--- src/rtl/seq_restoring_divider_if.sv ---
// Operand/result handshake bundle for the iterative restoring divider.
// master = producer/consumer side, slave = divider side.
interface seq_restoring_divider_if #(
  parameter int WIDTH = 8
);
  logic             In_valid;
  logic             In_ready;
  logic [WIDTH-1:0] Dividend;
  logic [WIDTH-1:0] Divisor;
  logic             Out_valid;
  logic             Out_ready;
  logic [WIDTH-1:0] Quotient;
  logic [WIDTH-1:0] Remainder;
  logic             Div_by_zero;
  logic             Busy;

  modport master (
    output In_valid, Dividend, Divisor, Out_ready,
    input  In_ready, Out_valid, Quotient, Remainder, Div_by_zero, Busy
  );

  modport slave (
    input  In_valid, Dividend, Divisor, Out_ready,
    output In_ready, Out_valid, Quotient, Remainder, Div_by_zero, Busy
  );
endinterface

--- src/rtl/seq_restoring_divider.sv ---
// Iterative unsigned restoring divider: one quotient bit per clock, result
// held in DONE until the consumer takes it.
module seq_restoring_divider #(
  parameter int WIDTH = 8
) (
  input  logic                 clk,
  input  logic                 rst_n,
  seq_restoring_divider_if.slave dif
);
  localparam int CW = $clog2(WIDTH + 1);

  typedef enum logic [1:0] {IDLE, CALC, DONE} state_t;

  typedef struct packed {
    logic [WIDTH-1:0] quo;
    logic [WIDTH-1:0] rem;
    logic             dbz;
  } res_t;

  state_t           state_q, state_d;
  // acc_q starts as the dividend and fills with quotient bits from the LSB
  logic [WIDTH-1:0] acc_q;
  logic [WIDTH-1:0] dvs_q;
  logic [WIDTH:0]   rem_q;
  logic [CW-1:0]    cnt_q;
  res_t             res_q;

  logic [WIDTH+1:0] rem_shift;
  logic [WIDTH+1:0] trial;
  logic [WIDTH:0]   rem_nxt;
  logic [WIDTH-1:0] acc_nxt;
  logic             q_bit;
  logic             last_step;
  logic             div_zero;

  always_comb begin
    rem_shift = {rem_q, acc_q[WIDTH-1]};
    trial     = rem_shift - {2'b00, dvs_q};
    q_bit     = ~trial[WIDTH+1];
    rem_nxt   = q_bit ? trial[WIDTH:0] : rem_shift[WIDTH:0];
    acc_nxt   = {acc_q[WIDTH-2:0], q_bit};
    last_step = (cnt_q == CW'(WIDTH - 1));
    div_zero  = (dif.Divisor == '0);
  end

  always_ff @(posedge clk or negedge rst_n) begin
    if (!rst_n) state_q <= IDLE;
    else        state_q <= state_d;
  end

  always_comb begin
    state_d = state_q;
    case (state_q)
      IDLE:    if (dif.In_valid) state_d = div_zero ? DONE : CALC;
      CALC:    if (last_step)    state_d = DONE;
      DONE:    if (dif.Out_ready) state_d = IDLE;
      default: state_d = IDLE;
    endcase
  end

  always_ff @(posedge clk or negedge rst_n) begin
    if (!rst_n) begin
      acc_q <= '0;
      dvs_q <= '0;
      rem_q <= '0;
      cnt_q <= '0;
      res_q <= '0;
    end else begin
      case (state_q)
        IDLE: if (dif.In_valid) begin
          if (div_zero) begin
            res_q.quo <= '1;
            res_q.rem <= dif.Dividend;
            res_q.dbz <= 1'b1;
          end else begin
            acc_q <= dif.Dividend;
            dvs_q <= dif.Divisor;
            rem_q <= '0;
            cnt_q <= '0;
          end
        end
        CALC: begin
          acc_q <= acc_nxt;
          rem_q <= rem_nxt;
          cnt_q <= cnt_q + 1'b1;
          if (last_step) begin
            res_q.quo <= acc_nxt;
            res_q.rem <= rem_nxt[WIDTH-1:0];
            res_q.dbz <= 1'b0;
          end
        end
        default: ;
      endcase
    end
  end

  assign dif.In_ready    = (state_q == IDLE);
  assign dif.Out_valid   = (state_q == DONE);
  assign dif.Busy        = (state_q != IDLE);
  assign dif.Quotient    = res_q.quo;
  assign dif.Remainder   = res_q.rem;
  assign dif.Div_by_zero = res_q.dbz;
endmodule

--- src/flat_wrapper.sv ---
// flat-port wrapper written by rule: the top's interface ports become plain ports
module seq_restoring_divider_flat 
#(
  parameter int WIDTH = 8
)
  (clk, rst_n, dif_In_valid, dif_Dividend, dif_Divisor, dif_Out_ready, dif_In_ready, dif_Out_valid, dif_Quotient, dif_Remainder, dif_Div_by_zero, dif_Busy);
  seq_restoring_divider_if #(.WIDTH(WIDTH)) dif_i ();
  input  logic clk;
  input  logic rst_n;
  input wire logic [$bits(dif_i.In_valid)-1:0] dif_In_valid;
  input wire logic [$bits(dif_i.Dividend)-1:0] dif_Dividend;
  input wire logic [$bits(dif_i.Divisor)-1:0] dif_Divisor;
  input wire logic [$bits(dif_i.Out_ready)-1:0] dif_Out_ready;
  output wire logic [$bits(dif_i.In_ready)-1:0] dif_In_ready;
  output wire logic [$bits(dif_i.Out_valid)-1:0] dif_Out_valid;
  output wire logic [$bits(dif_i.Quotient)-1:0] dif_Quotient;
  output wire logic [$bits(dif_i.Remainder)-1:0] dif_Remainder;
  output wire logic [$bits(dif_i.Div_by_zero)-1:0] dif_Div_by_zero;
  output wire logic [$bits(dif_i.Busy)-1:0] dif_Busy;
  assign dif_i.In_valid = dif_In_valid;
  assign dif_i.Dividend = dif_Dividend;
  assign dif_i.Divisor = dif_Divisor;
  assign dif_i.Out_ready = dif_Out_ready;
  assign dif_In_ready = dif_i.In_ready;
  assign dif_Out_valid = dif_i.Out_valid;
  assign dif_Quotient = dif_i.Quotient;
  assign dif_Remainder = dif_i.Remainder;
  assign dif_Div_by_zero = dif_i.Div_by_zero;
  assign dif_Busy = dif_i.Busy;
  seq_restoring_divider #(.WIDTH(WIDTH)) u_core (.clk(clk), .rst_n(rst_n), .dif(dif_i));
endmodule
--- config.mk ---
export PLATFORM = ihp-sg13g2
export DESIGN_NAME = seq_restoring_divider_flat
export DESIGN_NICKNAME = d
export VERILOG_FILES = /design/src/rtl/seq_restoring_divider_if.sv /design/src/rtl/seq_restoring_divider.sv /design/src/flat_wrapper.sv
export SDC_FILE = /design/constraint.sdc
export NUM_CORES = 1
export LEC_CHECK = 0
export BUFFER_PORTS_ARGS = -buffer_cell sg13g2_buf_4
export CORE_ASPECT_RATIO = 1.25
export CORE_MARGIN = 20
export CORE_UTILIZATION = 57
export DETAILED_ROUTE_END_ITERATION = 6
export PLACE_DENSITY = 0.81
export SYNTH_ARGS = -nofsm -noshare
export SYNTH_HDL_FRONTEND = slang
export SYNTH_SLANG_ARGS = --single-unit
--- constraint.sdc ---
create_clock -name clk -period 1.8 [get_ports clk]
set_input_delay 0.09 -clock clk [delete_from_list [all_inputs] [get_ports clk]]
set_output_delay 0.09 -clock clk [all_outputs]
set_load 0.01 [all_outputs]
==> out/results.ini, run 1 <==
[status]
status = finished, final reports clean

[global_routing]
globalRouteTotalUtil = 0.0768
antenna_found_initial = 0
first_global_vias = 2294
largest_net_degree_at_the_start_of_global_routing = 9
grt_pass1_wl_mm = 14.7
global_route.overflow_total = 0

[synthesis]
yosys_register_bits = 48
yosysMostFrequentCell = dfrbpq_1
post_synth_main_area_contributors = dfrbpq_1 49%, o21ai_1 7.4%, nand2_1 5.9%
synthDominantCellAreaShare = 0.490
synth_cells = 305
syn_avg_cell_area_um2 = 15.7
postSynthNetCount = 325
synth_area_um2 = 4800
yosys_most_used_dff = dfrbpq_1
yosys_warnings = 1
yosys.area.top_type = dfrbpq_1
yosysSeqAreaShare = 0.490
netlist_top_cells_count = 48 x dfrbpq_1, 39 x nand2_1, 39 x o21ai_1, 26 x inv_1
synth.distinct_cells = 29

[timing]
period_share = 0.969
fanout_violations = 0
setup_viol = 0
tightestPinTransition_ns = 0.341
timing.final.max_slew_violations = 0
slew_headroom = 0.864
final_hold_viol_count = 0
worst_clock_skew_ns = 0.00736
max_freq_mhz = 573
min_period_ns = 1.75
worst_hold_slack_ns = 0.0502

[placed_design]
finalWeightedCongestion = 0.487
buffer_ports.inserted = 39
placed_cells_incl_taps = 361
dp_hpwl_mm = 7.58

[cts]
htreeDepth = 3
cts_buffers = 9
clk_root_buffer_cell = buf_4
clk_pin_slew_worst_paths_ns = 0.05
max-clock-path-buffers = 2
insertion_delay_ns = 0.23
ctsHoldBuffers = 0
tritoncts = built
clock-sinks = 48

[pwr]
powerDensity_nw_per_um2 = 882
static_leakage_uw = 0.185
vdd_drop_max_mv = 8.18

[setup_path]
cp.required_ns = 1.90
worstPathMaxFanout = 6
critPathMaxStageDelay_ns = 0.24
critPathSlowestCell = a221oi_1
worst_setup_path_start_kind = flop
worstPathCellList = nor2b_2, a221oi_1, buf_1, a221oi_1, or3_1, o21ai_1, buf_2, nor3_1, xnor2_1, o21ai_1
timing.critical_path.to_type = flop
criticalPathCategory = reg -> reg
critPathArrivalTime_ns = 1.84

[floorplan]
die_span_y_um = 143
core-area_um2 = 8020
die_footprint_um2 = 17400
initial_utilization = 0.598
die_width_um = 122
tapCellCount = 0
placementRows = 26
num_io_pins = 40

[route]
route.metal3.wl_mm = 3.97
routed_wirelength_mm = 9.51
dr_total_vias = 2387
metal4WireLength_um = 417
drc_errors = 0
dr.pass1.iters = 4
route.detailed.wl_per_inst_um = 25.6
drt-metal2-wl_mm = 5.12
ant_nets = 0
dr.first_iter.drc_count = 167
vias_per_cell = 6.42

[layout]
post_layout_instance_count_excluding_filler_cells = 372
final_layout_size_suffix_gt1_frac = 0.156
area_delta_synth_final_pct = 17.1
diodes = 0
nNetsFinal = 394

[job]
cap_viol_max_count = 0

[worst_hold_path]
holdCritPathClass = in -> async

-- layout by cell type (no fill, tap or decap), types with 2 or more instances in the layout --
cell,count
buf_4,49
dfrbpq_1,47
o21ai_1,39
nand2_1,39
buf_1,28
inv_1,26
nor2_1,18
a21oi_1,18
a22oi_1,13
xnor2_1,11
nor3_1,10
a21o_1,9
mux2_1,9
nor2b_1,8
nand2b_1,8
nand3_1,8
and2_1,6
nor4_1,4
a221oi_1,3
nand4_1,3
xor2_1,3
or2_1,2
nor4_2,2
mux2_2,2
-- path summary, 6_finish.rpt --
path	from	to	slack, ns	cells past startpoint
worst max-delay path	u_core.dvs_q[0]	u_core.rem_q[1]	0.05	10
worst min-delay path	rst_n	u_core.rem_q[3]	0.05	1
worst max register to register	u_core.dvs_q[0]	u_core.rem_q[1]	0.05	10
worst min register to register	u_core.acc_q[1]	u_core.acc_q[1]	0.29	2
max in group asynchronous	rst_n	u_core.dif.Div_by_zero	1.25	3
min in group clk	dif_Divisor[3]	u_core.dvs_q[3]	0.05	2
-- through the flow --
stage / total power [uW] / setup WS (ns) / cell area, um2 / util / setup TNS (ns)
2_1_floorplan: 3790 / 0.250 / 4800 / - / 0
3_3_place_gp: 4430 / 0.0687 / 5460 / 0.681 / 0
3_5_place_dp: 4510 / 0.0214 / 5460 / 0.681 / 0
4_1_cts: 4930 / 0.00328 / 5600 / 0.698 / 0
5_1_grt: 5250 / -0.0288 / 5620 / 0.701 / -0.0870
6_report: 4960 / 0.0550 / 5620 / 0.701 / 0
-- per-layer routing --
metal / up-vias / global-route usage / share of wire
Metal3: 66 / 0.111 / 0.42
Metal4: 0 / 0.00354 / 0.044
Metal5: - / 0 / 0
Metal1: 1216 / - / -
Metal2: 1105 / 0.203 / 0.54
-- registers in the layout, indices dropped and copies added (netlist names) --
name                    cells
u_core.rem_q                9
u_core.acc_q                8
u_core.dif.Quotient         8
u_core.dif.Remainder        8
u_core.dvs_q                8
u_core.cnt_q                4
u_core.state_q              2
u_core.dif.Div_by_zero      1
-- timing repair --
action | 4_1_cts | 5_1_grt
setup buffers | 0 | 2
gates resized for setup | 0 | 2
endpoints found under the setup margin | 0 | 14
-- critical path, delay by kind of cell, from the launching register on --
family	cells	cell delay, ns
AOI/OAI and AO/OA	4	0.56
and+or+nand+nor	3	0.40
buffers and inverters	2	0.29
DFF	1	0.23
xor gates and xnor gates	1	0.13
-- kinds of logic after synthesis --
logic type,Yosys count,synth area share
xor+xnor,14,0.0423
buf+inv,37,0.0526
simple gates,113,0.203
flops,48,0.490
compound gates,82,0.170
mux,11,0.0423
-- power by group --
group          internal [uW]  switching [uW]
Sequential              2140             282
Clock                    184             227
Combinational            987            1140
-- area by class of cell --
cell class,count,area [um2]
inverters,26,142
multi-input cells,220,2200
fillers,381,2400
repair buffers,69,793
flip-flops and latches,48,2350
clock buffers,9,131
No activity file was read; power rests on OpenSTA's default activity.
==> run 2: changes to the inputs <==
BUFFER_PORTS_ARGS = not set   (was -buffer_cell sg13g2_buf_4)
CORE_UTILIZATION = 60   (was 57)
DONT_BUFFER_PORTS = 1   (was not set)
PLACE_DENSITY = 0.79   (was 0.81)
clock period = 2.23 ns   (was 1.8 ns; I/O delays follow)
==> run 2 against run 1 <==
Flip-flop and latch count did not move. Non-clock buffer count fell by 38. Via count fell by 4.6%. Setup slack improved by 0.29 ns. Maximum frequency fell by 7.4%. Register-to-register slack improved by 0.29 ns. Cell count fell by 10%. Clock-buffer cell count did not move. Die area fell by 3.5%.
==> out/results.ini, run 2 (synthesis results as in run 1) <==
[route]
routed_wirelength_mm = 9.29  ; -2.3%
route.metal3.wl_mm = 4.12  ; +3.9%
vias_per_cell = 6.82  ; +6.2%
drc_errors = 0  ; unchanged
dr.first_iter.drc_count = 140  ; -16%
dr_total_vias = 2277  ; -4.6%
drt-metal2-wl_mm = 4.82  ; -5.9%
metal4WireLength_um = 322  ; -23%
route.detailed.wl_per_inst_um = 27.8  ; +8.8%
ant_nets = 0  ; unchanged
dr.pass1.iters = 4  ; unchanged

[cts]
max-clock-path-buffers = 2  ; unchanged
cts_post_setup_buffers_inserted = 0  ; unchanged
htreeDepth = 3  ; unchanged
clk_root_buffer_cell = buf_4
tritoncts = built
clock-sinks = 48  ; unchanged
clk_pin_slew_worst_paths_ns = 0.05  ; about the same
cts_resized = 0  ; unchanged
cts_buffers = 9  ; unchanged
insertion_delay_ns = 0.23  ; about the same

[pwr]
powerDensity_nw_per_um2 = 732  ; -17%
p_comb_frac = 0.387  ; -0.043
power.total_uw = 3780  ; -24%
p_sw_uw = 1280  ; -23%
seq_power_share = 0.526  ; +0.038
vdd_drop_max_mv = 6.87  ; -16%
netSwitchingFraction = 0.338  ; +0.00459
p_int_uw = 2500  ; -24%
pwr-share-clk = 0.087  ; +0.004
static_leakage_uw = 0.175  ; -5.4%

[placed_design]
dp_hpwl_mm = 6.62  ; -13%
finalWeightedCongestion = 0.493  ; +1.3%
placed_cells_incl_taps = 309  ; -14%
buffer_ports.inserted = 0  ; -100%

[floorplan]
placementRows = 25  ; -3.8%
initial_utilization = 0.637  ; +0.0389
core-area_um2 = 7530  ; -6.1%
die_width_um = 120  ; -1.7%
die_footprint_um2 = 16800  ; -3.5%
num_io_pins = 40  ; unchanged
die_span_y_um = 140  ; -1.8%
tapCellCount = 0  ; unchanged

[global_routing]
globalRouteTotalUtil = 0.0777  ; +0.000918
antenna_found_initial = 0  ; unchanged
largest_net_degree_at_the_start_of_global_routing = 15  ; +6
grt_pass1_wl_mm = 14.3  ; -2.8%
first_global_vias = 2225  ; -3.0%
global_route.overflow_total = 0  ; unchanged

[timing]
min_period_ns = 1.89  ; +0.140 ns
tightestPinTransition_ns = 0.415  ; +0.0732 ns
setup_viol = 0  ; unchanged
grt_setup_unrepaired = no
worst_clock_skew_ns = 0.00646  ; -0.000908 ns
slew_headroom = 0.835  ; -0.0292
fanout_violations = 0  ; unchanged
period_share = 0.845  ; -0.124
worst_hold_slack_ns = 0.0188  ; -0.0314 ns
timing.final.max_slew_violations = 0  ; unchanged
totalNegativeSetupSlack_ns = 0  ; unchanged
final_hold_viol_count = 0  ; unchanged
max_freq_mhz = 530  ; -7.4%

[job]
cap_viol_max_count = 0  ; unchanged

[setup_path]
cp.required_ns = 2.33  ; +0.43 ns
worst_setup_path_start_kind = flop
worstPathMaxFanout = 6  ; unchanged
ff2ff_setup_slack_ns = 0.34  ; +0.29 ns
r2r_end = u_core.dif.Remainder[0]
criticalPathCategory = reg -> reg
worst_r2r_path_depth = 9  ; -1
crit-reg2reg-launch = u_core.dvs_q[0]
critPathArrivalTime_ns = 1.98  ; +0.14 ns
timing.critical_path.to_type = flop

[layout]
post_layout_instance_count_excluding_filler_cells = 334  ; -10%
diodes = 0  ; unchanged
regMostFlops = u_core.rem_q
area_delta_synth_final_pct = 7.56
nNetsFinal = 356  ; -9.6%
final_layout_size_suffix_gt1_frac = 0.0449  ; -0.111
most-common-layout-cells = 48 x dfrbpq_1, 39 x o21ai_1, 39 x nand2_1
most_common_cell_after_layout_fill_and_taps_aside = dfrbpq_1
largest_register_ffs = 9  ; unchanged
final_core_utilization = 0.686  ; -0.0154

[status]
status = finished, final reports clean

[worst_hold_path]
worst_hold_path.endpoint = u_core.dvs_q[0]
worst_hold_startpoint = dif_Divisor[0]
min_delay_path_depth = 1
holdCritPathClass = in -> reg

==> run 2: changes by cell type in the layout (fill, tap and decap cells not counted) <==
| cell | before | now |
|---|---|---|
| buf_4 | 49 | 9 |
| nor3_2 | 1 | 0 |
| nor3_1 | 10 | 11 |
| buf_1 | 28 | 18 |
| buf_2 | 1 | 0 |
| dlygate4sd3_1 | 0 | 13 |
| dfrbpq_2 | 1 | 0 |
| dfrbpq_1 | 47 | 48 |
==> run 2: cell type report <==
class | instances | area [um2]
clock buffers | 9 | 131
fillers | 366 | 2370
inverters | 26 | 142
multi-input cells | 220 | 2200
flip-flops and latches | 48 | 2350
repair buffers | 31 | 343
==> run 2: metal layers <==
layer   GRT usage  share of wire
Metal4          0          0.035
Metal5          0         0.0023
Metal2      0.197           0.52
Metal3      0.123           0.44
==> run 2: worst max-delay path: stages (launching register included) <==
cell and delay, ns:
dfrbpq_1 0.24, nor2b_2 0.18, a221oi_1 0.17, nor3_1 0.25
nor4_2 0.13, nor4_2 0.26, nor2_2 0.12, buf_1 0.14
mux2_1 0.14, a221oi_1 0.12
==> run 2: worst max path at each step <==
stage	from	end	slack, ns	cells past startpoint
after CTS	u_core.dvs_q[0]	u_core.dif.Remainder[0]	0.37	9
after global placement	u_core.dvs_q[0]	u_core.dif.Remainder[0]	0.47	9
final	u_core.dvs_q[0]	u_core.dif.Remainder[0]	0.34	9
after floorplan	u_core.dvs_q[0]	u_core.dif.Remainder[0]	0.68	8
after global routing	u_core.dvs_q[0]	u_core.dif.Remainder[0]	0.22	9
after detailed placement	u_core.dvs_q[0]	u_core.dif.Remainder[0]	0.37	9
==> run 2: what timing repair did <==
| action | CTS | global route |
|---|---|---|
| endpoints found under the setup margin | 0 | 0 |
| endpoints found under the hold margin | 17 | 4 |
| hold buffers | 9 | 4 |
==> run 2: per-stage QoR <==
step                area (um2)  setup WS, ns
CTS                       5070         0.369
detailed placement        4800         0.366
global route              5160         0.221
finish                    5160         0.345
global placement          4800         0.467
floorplan                 4800         0.680
==> run 2: power groups by stage <==
stage | Combinational, uW | Sequential (uW) | Clock (uW)
global placement | 1380 | 2000 | 0
finish | 1460 | 1990 | 327
detailed placement | 1400 | 2010 | 0
floorplan | 1150 | 1920 | 0
global route | 1630 | 2030 | 369
CTS | 1440 | 2000 | 334
==> run 3: changes to the inputs <==
CORE_UTILIZATION = 56   (was 60)
PLACE_DENSITY = 0.77   (was 0.79)
clock period = 1.6 ns   (was 2.23 ns; I/O delays follow)
==> run 3 against run 2 <==
The flow now finishes with violations (negative setup slack). Critical endpoint is now u_core.rem_q[5]. Critical path type unchanged. Clock power up 38%. Core utilization fell by 1.7 points. Sequential share of layout area down 2.1 points.
==> out/results.ini, run 3 (synthesis results as in run 1) <==
[floorplan]
tapCellCount = 0  ; unchanged
num_io_pins = 40  ; unchanged
die_footprint_um2 = 17600  ; +4.9%
initial_utilization = 0.591  ; -0.0459
die_width_um = 123  ; +2.3%
die_span_y_um = 144  ; +2.5%
core-area_um2 = 8110  ; +7.8%
placementRows = 26  ; +4.0%

[timing]
fanout_violations = 0  ; unchanged
finalWorstSetupSlack_ns = -0.0165  ; -0.361 ns
totalNegativeSetupSlack_ns = -0.0189  ; -0.0189 ns
setup_viol = 2  ; +2
worst_clock_skew_ns = 0.00407  ; -0.00239 ns
timing.final.max_slew_violations = 0  ; unchanged
grt_setup_unrepaired = yes
final_hold_viol_count = 0  ; unchanged
slew_headroom = 0.867  ; +0.0319
period_share = 1.01  ; +0.165
min_period_ns = 1.62  ; -0.269 ns
tightestPinTransition_ns = 0.335  ; -0.0799 ns
max_freq_mhz = 619  ; +17%

[cts]
max-clock-path-buffers = 2  ; unchanged
insertion_delay_ns = 0.23  ; about the same
clock-sinks = 48  ; unchanged
clk_pin_slew_worst_paths_ns = 0.05  ; about the same
tritoncts = built
htreeDepth = 3  ; unchanged
cts_buffers = 9  ; unchanged
clk_root_buffer_cell = buf_4

[route]
vias_per_cell = 6.37  ; -6.6%
drt-metal2-wl_mm = 4.97  ; +3.0%
dr_total_vias = 2311  ; +1.5%
route.detailed.wl_per_inst_um = 25.5  ; -8.3%
ant_nets = 0  ; unchanged
dr.pass1.iters = 4  ; unchanged
metal4WireLength_um = 255  ; -21%
route.metal3.wl_mm = 4.04  ; -2.1%
routed_wirelength_mm = 9.26  ; -0.33%
drc_errors = 0  ; unchanged
dr.first_iter.drc_count = 126  ; -10%

[setup_path]
worstPathCellList = nand2b_1, a221oi_1, nor4_1, or3_1, buf_1, xnor2_1, nor3_2, xnor2_1, o21ai_1
timing.critical_path.to_type = flop
crit-reg2reg-launch = u_core.dvs_q[1]
critPathArrivalTime_ns = 1.73  ; -0.25 ns
crit_path_frequent_cell = xnor2_1
criticalPathCategory = reg -> reg
critPathMaxStageDelay_ns = 0.30  ; +0.04 ns
worstPathMaxFanout = 4  ; -2
ff2ff_setup_slack_ns = -0.02  ; -0.36 ns
buffers_plus_inverters_on_the_worst_setup_path = 1  ; unchanged
critPathSlowestCell = a221oi_1
r2r_end = u_core.rem_q[5]
worst_setup_path_start_kind = flop
cp.required_ns = 1.71  ; -0.62 ns
timing.critical_path.depth = 9  ; unchanged
path_delay_family = simple AND/OR/NAND/NOR gates
worst_r2r_path_depth = 9  ; unchanged

[pwr]
vdd_drop_max_mv = 10.9  ; +59%
powerDensity_nw_per_um2 = 1010  ; +38%
static_leakage_uw = 0.196  ; +12%

[worst_hold_path]
worst_hold_startpoint = dif_Dividend[2]
worst_hold_path.endpoint = u_core.dif.Remainder[2]
min_delay_path_depth = 2  ; +1
holdCritPathClass = in -> reg

[layout]
largest_register_ffs = 9  ; unchanged
most_common_cell_after_layout_fill_and_taps_aside = dfrbpq_1
area_delta_synth_final_pct = 13.0
most-common-layout-cells = 46 x dfrbpq_1, 42 x buf_1, 39 x o21ai_1, 39 x nand2_1, 26 x inv_1
diodes = 0  ; unchanged
nNetsFinal = 385  ; +8.1%
final_layout_fill_cell_count = 415  ; +13%
final_core_utilization = 0.668  ; -0.0174
regMostFlops = u_core.rem_q
final_layout_size_suffix_gt1_frac = 0.0744  ; +0.0295

[global_routing]
grt_util_metal3 = 0.106  ; -0.0170
globalRouteTotalUtil = 0.0720  ; -0.00578
largest_net_degree_at_the_start_of_global_routing = 40  ; +25
global_route.overflow_total = 0  ; unchanged
antenna_found_initial = 0  ; unchanged
busiest_layer = Metal2
global_route.usage.metal2 = 0.194  ; -0.00276
grt_pass1_wl_mm = 14.0  ; -2.3%
first_global_vias = 2186  ; -1.8%
gr-usage-metal4 = 0.00223  ; +0.00223

[placed_design]
buffer_ports.inserted = 0  ; unchanged
dp_hpwl_mm = 6.85  ; +3.4%
pre_cts_ws_ns = 0.0265  ; -0.339 ns
finalWeightedCongestion = 0.519  ; +5.3%

[status]
violations = negative setup slack
status = complete, but fails checks

[job]
cap_viol_max_count = 0  ; unchanged

[run 3: cell count changes in the layout (fill, tap and decap cells not counted), sizes merged]
cell / change
buf: +29
[run 3: worst max-delay path by stage]
stage	startpoint	endpoint	slack [ns]
floorplan	u_core.dvs_q[0]	u_core.dif.Remainder[0]	0.05
global placement	u_core.dvs_q[1]	u_core.acc_q[0]	0.08
detailed placement	u_core.rem_q[0]	u_core.rem_q[4]	0.03
CTS	u_core.dvs_q[1]	u_core.dif.Remainder[7]	0.003
global route	u_core.dvs_q[1]	u_core.dif.Remainder[7]	-0.09
finish	u_core.dvs_q[1]	u_core.rem_q[5]	-0.02
[run 3: stage by stage]
stage / instance area, um2 / instances / hold slack, ns / power (uW)
global placement: 4940 / 328 / 0.213 / 4790
finish: 5420 / 363 / 0.0142 / 5480
detailed placement: 4940 / 328 / 0.213 / 4850
CTS: 5280 / 350 / 0.000318 / 5330
floorplan: 4800 / 305 / 0.177 / 4270
global route: 5420 / 363 / 0.0159 / 5810
[run 3: report_power, final]
part	internal (uW)	switching [uW]	total, uW
clock network	206	245	452
logic	1040	1250	2290
registers	2410	332	2740
total	3650	1830	5480
[run 3: repair_timing]
item                       CTS  global route
setup endpoints to repair    0            18
setup buffers                0             6
hold endpoints to repair    50             0
hold buffers                13             0
resized for setup            0            11
[run 3: cell type report]
class	instances	area, um2	area share
Timing Repair Buffer	60	568	0.105
Inverter	26	142	0.0261
Clock buffer	9	131	0.0241
Multi-Input combinational cell	220	2230	0.411
Sequential cell	48	2360	0.434
[run 3: layer usage]
layer | share of wire | up-vias
Metal1 | - | 1207
Metal2 | 0.54 | 1066
Metal3 | 0.44 | 38
Metal4 | 0.028 | 0
Metal5 | 0 | -
